## src/rtl/hex7_seg_pkg.sv

```systemverilog
// Shared seven-segment glyph constants, in {a,b,c,d,e,f,g} bit order (a = MSB).
// These patterns are active-high: a 1 lights the segment.
package hex7_seg_pkg;

   localparam logic [6:0] SEG_0     = 7'b1111110;
   localparam logic [6:0] SEG_1     = 7'b0110000;
   localparam logic [6:0] SEG_2     = 7'b1101101;
   localparam logic [6:0] SEG_3     = 7'b1111001;
   localparam logic [6:0] SEG_4     = 7'b0110011;
   localparam logic [6:0] SEG_5     = 7'b1011011;
   localparam logic [6:0] SEG_6     = 7'b1011111;
   localparam logic [6:0] SEG_7     = 7'b1110000;
   localparam logic [6:0] SEG_8     = 7'b1111111;
   localparam logic [6:0] SEG_9     = 7'b1111011;
   localparam logic [6:0] SEG_A     = 7'b1110111;
   // Lowercase b and d keep these glyphs distinct from 8 and 0.
   localparam logic [6:0] SEG_B     = 7'b0011111;
   localparam logic [6:0] SEG_C     = 7'b1001110;
   localparam logic [6:0] SEG_D     = 7'b0111101;
   localparam logic [6:0] SEG_E     = 7'b1001111;
   localparam logic [6:0] SEG_F     = 7'b1000111;
   localparam logic [6:0] SEG_BLANK = 7'b0000000;

   function automatic logic is_hex_letter(input logic [3:0] nibble);
      return nibble >= 4'd10;
   endfunction

endpackage

```

## src/rtl/hex7_seg_lut.sv

```systemverilog
// Combinational nibble-to-glyph lookup; produces an active-high pattern
// and a flag marking the letter digits A..F.
module hex7_seg_lut
   import hex7_seg_pkg::*;
(
   input  logic [3:0] nibble,
   output logic [6:0] seg_pat,
   output logic       is_letter
);

   always_comb begin
      seg_pat   = SEG_BLANK;
      is_letter = is_hex_letter(nibble);
      case (nibble)
         4'h0:    seg_pat = SEG_0;
         4'h1:    seg_pat = SEG_1;
         4'h2:    seg_pat = SEG_2;
         4'h3:    seg_pat = SEG_3;
         4'h4:    seg_pat = SEG_4;
         4'h5:    seg_pat = SEG_5;
         4'h6:    seg_pat = SEG_6;
         4'h7:    seg_pat = SEG_7;
         4'h8:    seg_pat = SEG_8;
         4'h9:    seg_pat = SEG_9;
         4'hA:    seg_pat = SEG_A;
         4'hB:    seg_pat = SEG_B;
         4'hC:    seg_pat = SEG_C;
         4'hD:    seg_pat = SEG_D;
         4'hE:    seg_pat = SEG_E;
         4'hF:    seg_pat = SEG_F;
         // Unknown inputs blank the digit rather than propagate X.
         default: seg_pat = SEG_BLANK;
      endcase
   end

endmodule

```

## src/rtl/hex7_seg_disp_decoder.sv

```systemverilog
// Registered hex-to-seven-segment decoder with selectable output polarity
// and optional decimal-point marking of hex letter digits.
module hex7_seg_disp_decoder
   import hex7_seg_pkg::*;
#(
   parameter bit ACTIVE_LOW    = 1'b0,
   parameter bit DOT_MARKS_HEX = 1'b1
) (
   input  logic       clk,
   input  logic       rst_n,
   input  logic [3:0] in,
   output logic       a,
   output logic       b,
   output logic       c,
   output logic       d,
   output logic       e,
   output logic       f,
   output logic       g,
   output logic       dot
);

   localparam logic [6:0] SEG_UNLIT = ACTIVE_LOW ? ~SEG_BLANK : SEG_BLANK;
   localparam logic       DOT_UNLIT = ACTIVE_LOW;

   logic [6:0] seg_pat;
   logic       is_letter;
   logic [6:0] seg_d, seg_q;
   logic       dot_d, dot_q;

   hex7_seg_lut u_lut (
      .nibble    (in),
      .seg_pat   (seg_pat),
      .is_letter (is_letter)
   );

   always_comb begin
      seg_d = ACTIVE_LOW ? ~seg_pat : seg_pat;
      dot_d = (DOT_MARKS_HEX & is_letter) ^ ACTIVE_LOW;
   end

   always_ff @(posedge clk or negedge rst_n) begin
      if (!rst_n) begin
         seg_q <= SEG_UNLIT;
         dot_q <= DOT_UNLIT;
      end else begin
         seg_q <= seg_d;
         dot_q <= dot_d;
      end
   end

   assign {a, b, c, d, e, f, g} = seg_q;
   assign dot                   = dot_q;

endmodule

```

## config.mk

```make
export PLATFORM = asap7
export DESIGN_NAME = hex7_seg_disp_decoder
export DESIGN_NICKNAME = d
export VERILOG_FILES = /design/src/rtl/hex7_seg_pkg.sv /design/src/rtl/hex7_seg_lut.sv /design/src/rtl/hex7_seg_disp_decoder.sv
export SDC_FILE = /design/constraint.sdc
export NUM_CORES = 1
export LEC_CHECK = 0
export BUFFER_PORTS_ARGS = -buffer_cell BUFx3_ASAP7_75t_R
export CORE_AREA = 2 2 7 7.2
export CORNER = BC
export CTS_CLUSTER_SIZE = 20
export DETAILED_ROUTE_END_ITERATION = 7
export DIE_AREA = 0 0 9 9.2
export PLACE_DENSITY = 0.63
export SYNTH_ARGS = -nofsm -noshare
export SYNTH_HDL_FRONTEND = slang
export SYNTH_HIERARCHICAL = 1
export SYNTH_MINIMUM_KEEP_SIZE = 0
export SYNTH_SLANG_ARGS = --single-unit
```

## constraint.sdc

```tcl
# times in ps, capacitances in fF
create_clock -name clk -period 230 [get_ports clk]
set_input_delay 46 -clock clk [delete_from_list [all_inputs] [get_ports clk]]
set_output_delay 46 -clock clk [all_outputs]
set_load 0.5 [all_outputs]
```

==> results of run 1 <==
## Yosys cell counts (2+ instances only)
library cell,count,area (um^2)
OA211x2,6,0.700
NAND2x1,3,0.262
INVx3,8,0.583
INVx1,3,0.131
OR4x1,5,0.510
OR3x1,4,0.350
BUFx3,2,0.175
OA21x2,2,0.204
DFFASRHQNx1,8,3.03
## flip-flops by register name, summed over array words and instances, names as in the netlist
signal / count
seg_q: 7
dot: 1
## area by class of cell
class                           count  share of cell area, %
Timing Repair Buffer               13                   12.0
Inverter                           12                   8.13
Tie cell                            8                   3.68
Sequential cell                     8                   31.9
Multi-Input combinational cell     28                   31.0
Tap cell                           36                   11.0
Clock buffer                        3                   2.30
## path summary, 6_finish.rpt
kind	start	endpoint	slack, ps	cells after the start
max	seg_q[0]	g	95	2
min	rst_n	seg_q[6]	12	1
max in group asynchronous	rst_n	seg_q[3]	206	1
min in group clk	in[0]	seg_q[2]	35	2
## metrics by stage
| step | util, % | worst slack [ps] | power (W) | hold WS [ps] | std cells |
|---|---|---|---|---|---|
| 2_1_floorplan | - | 102 | 0.0000773 | 29.1 | 60 |
| 3_3_place_gp | 38.9 | 85.4 | 0.0000876 | 46.5 | 105 |
| 3_5_place_dp | 38.9 | 83.3 | 0.0000878 | 47.0 | 105 |
| 4_1_cts | 39.8 | 93.5 | 0.000121 | 12.1 | 108 |
| 5_1_grt | 39.8 | 90.9 | 0.000124 | 11.3 | 108 |
| 6_report | 39.8 | 94.6 | 0.000120 | 12.4 | 108 |
## power by group
part	leakage, nW	total [W]	switching [W]	internal (W)
Sequential	0.983	0.0000529	0.00000332	0.0000496
Combinational	3.81	0.0000336	0.0000153	0.0000184
Clock	0.130	0.0000331	0.0000157	0.0000174
## per-layer routing
metal	vias to the layer above	share of wire (%)	track usage (%)	routed length, um
M2	246	36	3.91	43
M3	22	45	2.96	53
M4	6	12	0.854	14
M5	0	5.9	1.70	7
M6	0	0	0	0
M1	207	-	-	-
M7	-	0	0	0
## logic make-up after synthesis
family,Yosys count,synth area share (%)
AOI/OAI and AO/OA,11,17.4
xor gates and xnor gates,1,2.23
adders and majority gates,1,1.83
buffers and inverters,16,16.2
DFF,8,42.2
other,1,0.609
and+or+nand+nor,15,19.5
==> metrics.md, run 1 <==
| Metric | Value |
|---|---|
| Clock root buffer | BUFx2 |
| Clk sink count | 8 |
| Post-CTS Resized | 0 |
| Slowest Stage Delay on Critical Path | 45 ps |
| Worst Tran Pin Value | 31.9 ps |
| Fillers | 134 |
| Core Area | 23.9 um^2 |
| Grt ovf | 0 |
| Critical-path cell list | INVx3 > BUFx3 |
| Post-Route WL | about 120 um |
| Hold WC Path Type | in -> async |
| Netlist cell types | 21 |
| Mean post-synth cell area | 0.136 um^2 |
| Synth warnings | 33 |
| Synthesized area | 7.19 um^2 |
| Outcome | completed |
| PD cells | ~13,000 mW/mm^2 |
| Drt pass-1 iters | 2 |
| Area growth, synth to finish | 32.3% |
| Final min period | about 140 ps |
| Commonest cells after routing, fill and taps aside | BUFx3 (13), INVx3 (8), DFFASRHQNx1 (8), TIEHIx1 (8), OA211x2 (6) |
| Top Ports | 14 |
| CP Buf/Inv Count | 2 |
| Inserted Diodes | 0 |
| Clock transition at the registers of the reported paths | slightly above 10 ps |
| Finish-stage setup viols | 0 |
| First-pass GRT wire length | about 200 um |
| Ys async rst share | 100% |
| DIE AREA | around 83 um^2 |
| Sequential cell area | between 3 and 4 um^2 |
| Crit path max-delay family | flip-flops |
| Worst slew margin | 90.0% |
| CTS Hold Bufs | 0 |
| Chip Height | 9.20 um |
| Row count | 18 |
| Register area share after synthesis | 42.2% |
| Startpoint types | flip-flop |
| Unrepaired setup endpoints after global routing | no |
| ANT nets after route | 0 |
| DR DRC count | 0 |
| Max Slew Vio Count | 0 |
| Vias | 481 |
| Worst Setup End Kind | output pin |
| CTS max path bufs | 2 |
| CTS buffer count | 3 |
| Pin count of the biggest net entering global routing | 14 |
| Drt wl/cell | roughly 1.1 um |
| Most used DFF post-synth | DFFASRHQNx1 |
| RD Place Congestion | roughly 0.48 |
| IO Port Bufs | 13 |
| Commonest non-fill, non-tap cell in the layout | BUFx3 |
| Fraction of layout cells with a size suffix above 1 | between 50% and 60% |
| Crit path kind | reg -> out |
| Crit path arrival time | 89 ps |
| Fin. Hold Viols | 0 |
| Worst VDD drop | approximately 3.4 mV |
| Initial Util | a little under a third |
| Pleak | 4.92 nW |
| Worst-path maximum fanout | 1 |
| Final period util | 58.9% |
| Post-layout instance area | 9.51 um^2 |
| Max frequency | ~7400 MHz |
| Vias in the first global route | 428 |
| Nets@finish | 80 |
| Chip width | 9 um |
| Vias per cell | 4.45 |
| Post-CTS Repair Setup Buffers | 0 |
| Final-layout setup total negative slack | 0 ps |
| CTS tree | built |
| Crit-path slowest cell | DFFASRHQNx1 |
| Synthesized flop and latch total | 8 |
| Placed Instance Area | slightly above 9 um^2 |
| Maxcap violations | 0 |
| Total track usage | 1.88% |
| 1st-iter DRT viols | 26 |
| H-tree depth | 1 |
| Post-Syn Instances | 53 |
| Required time of the critical path | 184 ps |
| Multi-input logic area | 2.95 um^2 |
| Hpwl dp | 97.5 um |
(Power assumes the default switching activity.)
==> run 2: changes to the inputs <==
--- a/config.mk
+++ b/config.mk
@@ -11,7 +11,7 @@
 export CTS_CLUSTER_SIZE = 20
 export DETAILED_ROUTE_END_ITERATION = 7
 export DIE_AREA = 0 0 9 9.2
-export PLACE_DENSITY = 0.63
+export PLACE_DENSITY = 0.64
 export SYNTH_ARGS = -nofsm -noshare
 export SYNTH_HDL_FRONTEND = slang
 export SYNTH_HIERARCHICAL = 1
==> constraint.sdc (replaced) <==
# times in ps, capacitances in fF
create_clock -name clk -period 120 [get_ports clk]
set_input_delay 24 -clock clk [delete_from_list [all_inputs] [get_ports clk]]
set_output_delay 24 -clock clk [all_outputs]
set_load 0.5 [all_outputs]
==> metrics.md, run 2 (synthesized netlist as in run 1, its figures left out) <==
| Metric | Value |
|---|---|
| Outcome | completed |
| Critical-path cell list | INVx3 > BUFx3 |
| Max reg flops | 7 (unchanged) |
| Slowest Stage Delay on Critical Path | 45 ps (about the same) |
| DIE AREA | 82.8 um^2 (unchanged) |
| Top Ports | 14 (unchanged) |
| Maxcap violations | 0 (unchanged) |
| CTS buffer count | 3 (unchanged) |
| Core Util, Final | 41.8% (+2.0 points) |
| Multi-input logic area | 2.95 um^2 (unchanged) |
| Crit-path slowest cell | DFFASRHQNx1 |
| First-pass GRT wire length | 191 um (-2.6%) |
| RD Place Congestion | 0.464 (-2.5%) |
| Initial Util | 30.1% (unchanged) |
| Grt ovf | 0 (unchanged) |
| Post-Route WL | 112 um (-5.1%) |
| Nets@finish | 85 (+6.3%) |
| Worst slew margin | 90.0% (about the same) |
| Finish-stage setup viols | 0 (unchanged) |
| Clock root buffer | BUFx2 |
| Biggest register | seg_q |
| Fraction of layout cells with a size suffix above 1 | 55.8% (+3.1 points) |
| Clk sink count | 8 (unchanged) |
| Fin. Hold Viols | 0 (unchanged) |
| Chip Height | 9.20 um (unchanged) |
| DR DRC count | 0 (unchanged) |
| Inserted Diodes | 0 (unchanged) |
| Crit path kind | reg -> out |
| Drt wl/cell | 0.991 um (-9.3%) |
| Fillers | 136 (+1.5%) |
| Placed Instance Area | 9.70 um^2 (+4.4%) |
| Commonest non-fill, non-tap cell in the layout | BUFx3 |
| Chip width | 9 um (unchanged) |
| Total track usage | 1.79% (-0.093 points) |
| PD cells | 23,500 mW/mm^2 (+86%) |
| Non-Filler Instances | 113 (+4.6%) |
| Final min period | ~110 ps |
| Vias per cell | 4.44 (-0.25%) |
| Final-layout setup total negative slack | 0 ps (unchanged) |
| Post-CTS Resized | 0 (unchanged) |
| Post-layout instance area | 9.99 um^2 (+5.1%) |
| Worst setup path start | seg_q[4] |
| Core Area | 23.9 um^2 (unchanged) |
| Worst Setup End Kind | output pin |
| Post-CTS Repair Setup Buffers | 0 (unchanged) |
| Crit path arrival time | 89 ps (about the same) |
| ANT nets after route | 0 (unchanged) |
| Unrepaired setup endpoints after global routing | no |
| Sequential cell area | 3.03 um^2 (unchanged) |
| Dpl cells | 109 (+3.8%) |
| Worst Tran Pin Value | 32.0 ps (+0.0819 ps) |
| Area growth, synth to finish | 38.9% |
| Max Slew Vio Count | 0 (unchanged) |
| CTS tree | built |
| H-tree depth | 1 (unchanged) |
| Row count | 18 (unchanged) |
| Startpoint types | flip-flop |
| Commonest cells after routing, fill and taps aside | BUFx3 (16), INVx3 (8), DFFASRHQNx1 (8), TIEHIx1 (8), OA211x2 (6) |
| Vias in the first global route | 418 (-2.3%) |
| 1st-iter DRT viols | 15 (-42%) |
| Clock transition at the registers of the reported paths | 10 ps (about the same) |
| CTS max path bufs | 2 (unchanged) |
| Vias | 502 (+4.4%) |
| IO Port Bufs | 13 (unchanged) |
| Worst-path maximum fanout | 1 (unchanged) |
| Drt pass-1 iters | 2 (unchanged) |
| Final period util | roughly 94% |
| Required time of the critical path | 96 ps (-88 ps) |
| Max frequency | 8830 MHz |
| Hold WC Path Type | in -> async |
| Hpwl dp | 99.3 um (+1.8%) |
| Pleak | 5.29 nW (+7.5%) |
| Pin count of the biggest net entering global routing | 11 (-3) |
| Worst VDD drop | 6.65 mV (+94%) |
-- run 2: cell type report --
cell class	instances	share of cell area, %
Sequential cell	8	30.4
Multi-Input combinational cell	28	29.5
Timing Repair Buffer	18	16.2
Tap cell	36	10.5
Inverter	12	7.74
Tie cell	8	3.50
Clock buffer	3	2.19
-- run 2: worst max-delay path by stage --
| stage | end | slack (ps) | cells after the start |
|---|---|---|---|
| 2_1_floorplan | seg_q[3] | 14 | 4 |
| 3_3_place_gp | seg_q[3] | 6 | 4 |
| 3_5_place_dp | seg_q[2] | 5 | 5 |
| 4_1_cts | c | 6 | 2 |
| 5_1_grt | c | 3 | 2 |
| 6_report | c | 7 | 2 |
-- run 2: per-layer routing --
| metal | vias to the layer above | GRT usage, % | wire (um) |
|---|---|---|---|
| M7 | - | 0 | 0 |
| M6 | 0 | 0 | 0 |
| M5 | 0 | 1.45 | 5 |
| M4 | 4 | 1.06 | 18 |
| M3 | 27 | 2.46 | 43 |
| M2 | 254 | 4.09 | 45 |
| M1 | 217 | - | - |
-- run 2: metrics by stage --
stage          setup WS (ps)  hold slack, ps  total power [W]
6_report                6.70            2.36         0.000234
5_1_grt                 2.79            1.41         0.000243
4_1_cts                 5.78            2.19         0.000236
3_5_place_dp            5.17            25.1         0.000173
3_3_place_gp            5.87            24.9         0.000173
2_1_floorplan           14.1            7.10         0.000148
-- run 2: repair_timing --
| item | CTS | global route |
|---|---|---|
| hold buffers | 1 | 0 |
| hold endpoints to repair | 8 | 0 |
| setup endpoints to repair | 0 | 0 |
-- run 2: worst max-delay path: cells and delay by family (launching register included) --
kind	cells	cell delay (ps)
buffers and inverters	2	18
flip-flops	1	45
-- run 2: where the power goes --
part           switching, W  internal (W)
registers        0.00000633     0.0000951
clock network     0.0000297     0.0000333
logic             0.0000303     0.0000397
==> run 3: changes to the inputs <==
--- a/config.mk
+++ b/config.mk
@@ -12,6 +12,7 @@
 export DETAILED_ROUTE_END_ITERATION = 7
 export DIE_AREA = 0 0 9 9.2
 export PLACE_DENSITY = 0.64
+export SETUP_SLACK_MARGIN = 40.0
 export SYNTH_ARGS = -nofsm -noshare
 export SYNTH_HDL_FRONTEND = slang
 export SYNTH_HIERARCHICAL = 1
==> metrics.md, run 3 (synthesized netlist as in run 1, its figures left out) <==
| Metric | Value |
|---|---|
| H-tree depth | 1 (unchanged) |
| Clock transition at the registers of the reported paths | 10 ps (about the same) |
| Fin. Hold Viols | 0 (unchanged) |
| Clock root buffer | BUFx2 |
| PD cells | 22,600 mW/mm^2 (-3.5%) |
| Hold WC Path Type | in -> async |
| Nets@finish | 87 (+2.4%) |
| Routed wl M3 | 60 um (+40%) |
| Worst VDD drop | 6.73 mV (+1.2%) |
| Hpwl dp | 106 um (+6.8%) |
| Crit-path slowest cell | DFFASRHQNx1 |
| CTS tree | built |
| Crit path arrival time | 90 ps (about the same) |
| CTS buffer count | 3 (unchanged) |
| Non-Filler Instances | 115 (+1.8%) |
| Drt wl/cell | 1.17 um (+18%) |
| Post-Route WL | 134 um (+20%) |
| Crit path kind | reg -> out |
| Worst-path maximum fanout | 1 (unchanged) |
| Worst Tran Pin Value | 23.3 ps (-8.70 ps) |
| RD Place Congestion | 0.472 (+1.6%) |
| Tot Pwr | 0.000249 W (+6.3%) |
| Chip width | 9 um (unchanged) |
| Biggest register | seg_q |
| CTS max path bufs | 2 (unchanged) |
| Drt pass-1 iters | 2 (unchanged) |
| First-pass GRT wire length | 225 um (+18%) |
| Core Util, Final | 46.1% (+4.3 points) |
| Total track usage | 2.14% (+0.35 points) |
| Dpl cells | 109 (unchanged) |
| Commonest non-fill, non-tap cell in the layout | BUFx3 |
| Commonest cells after routing, fill and taps aside | BUFx3 (12), INVx3 (10), DFFASRHQNx1 (8), TIEHIx1 (8), OA211x2 (6) |
| Startpoint types | flip-flop |
| DR DRC count | 0 (unchanged) |
| Vias | 514 (+2.4%) |
| Hold WS | 2.03 ps (-0.332 ps) |
| DIE AREA | 82.8 um^2 (unchanged) |
| Core Area | 23.9 um^2 (unchanged) |
| Final min period | 114 ps (+0.892 ps) |
| Routed wire length on M4 | 27 um (+50%) |
| M2 WL | 42 um (-6.7%) |
| Pin count of the biggest net entering global routing | 11 (unchanged) |
| IO Port Bufs | 13 (unchanged) |
| Slowest Stage Delay on Critical Path | 45 ps (about the same) |
| Vias per cell | 4.47 (+0.61%) |
| 1st-iter DRT viols | 8 (-7) |
| Vias in the first global route | 480 (+15%) |
| Pleak | 6.37 nW (+20%) |
| Outcome | completed |
| Initial Util | 30.1% (unchanged) |
| Inserted Diodes | 0 (unchanged) |
| Worst Setup End Kind | output pin |
| Fillers | 128 (-5.9%) |
| Finish-stage setup viols | 0 (unchanged) |
| Critical-path cell list | INVx3 > BUFx3 |
| Final-layout setup total negative slack | 0 ps (unchanged) |
| Max reg flops | 7 (unchanged) |
| Top Ports | 14 (unchanged) |
| Max frequency | 8760 MHz (-0.78%) |
| Final period util | 95.2% (+0.74 points) |
| Required time of the critical path | 96 ps (about the same) |
| Worst slew margin | 92.7% (+2.7 points) |
| ANT nets after route | 0 (unchanged) |
| Chip Height | 9.20 um (unchanged) |
| Max Slew Vio Count | 0 (unchanged) |
| Maxcap violations | 0 (unchanged) |
| Clk sink count | 8 (unchanged) |
| Fraction of layout cells with a size suffix above 1 | 60.8% (+4.9 points) |
| Unrepaired setup endpoints after global routing | yes |
| Grt ovf | 0 (unchanged) |
| Row count | 18 (unchanged) |
| Area growth, synth to finish | 53.1% |
-- run 3: changes by cell type in the layout (fill, tap and decap cells not counted) --
cell	delta
BUFx12f	+3
BUFx3	-4
BUFx4f	+1
BUFx6f	+2
INVx1	-2
INVx2	-1
INVx3	+2
INVx6	+1
NAND2x1	-1
NAND2x2	+1
-- run 3: repair_timing --
action                                  in CTS  in global routing
hold buffers                                 1                  0
endpoints found under the setup margin      11                 11
endpoints found under the hold margin        8                  0
setup buffers                                1                  1
resized for setup                           12                  3
pin swaps                                    0                  2
-- run 3: stage by stage --
step / setup slack (ps) / cell area, um^2
detailed placement: 3.85 / 9.89
global route: 2.19 / 11.0
CTS: 4.77 / 10.7
finish: 5.81 / 11.0
floorplan: 14.6 / 8.28
global placement: 4.39 / 9.89
-- run 3: final cells by class --
| class | instances | area (um^2) | area share [%] |
|---|---|---|---|
| Clock buffer | 3 | 0.219 | 1.99 |
| Tap cell | 36 | 1.05 | 9.54 |
| Tie cell | 8 | 0.350 | 3.18 |
| Inverter | 12 | 0.889 | 8.08 |
| Sequential cell | 8 | 3.03 | 27.5 |
| Multi-Input combinational cell | 28 | 3.00 | 27.3 |
| Timing Repair Buffer | 20 | 2.46 | 22.4 |
-- run 3: routing by layer --
| layer | GRT usage [%] | vias to the layer above | share of wire, % |
|---|---|---|---|
| M1 | - | 221 | - |
| M2 | 4.14 | 267 | 31 |
| M3 | 3.32 | 21 | 45 |
| M4 | 2.01 | 5 | 20 |
| M5 | 1.31 | 0 | 3.0 |
| M6 | 0 | 0 | 0 |
| M7 | 0 | - | 0 |
-- run 3: worst paths after layout --
path | from | slack, ps | end
worst min-delay path | rst_n | 2 | seg_q[1]
worst max-delay path | seg_q[1] | 6 | f
min in group clk | in[3] | 16 | seg_q[2]
max in group asynchronous | rst_n | 106 | seg_q[3]
-- run 3: critical path: cells and delay by family, from the launching register on --
kind	cells	cell delay, ps
buf+inv	2	18
flops	1	45
-- run 3: power by group --
group | internal [W] | switching, W
sequential | 0.0000951 | 0.00000650
combinational | 0.0000501 | 0.0000336
clock | 0.0000333 | 0.0000306
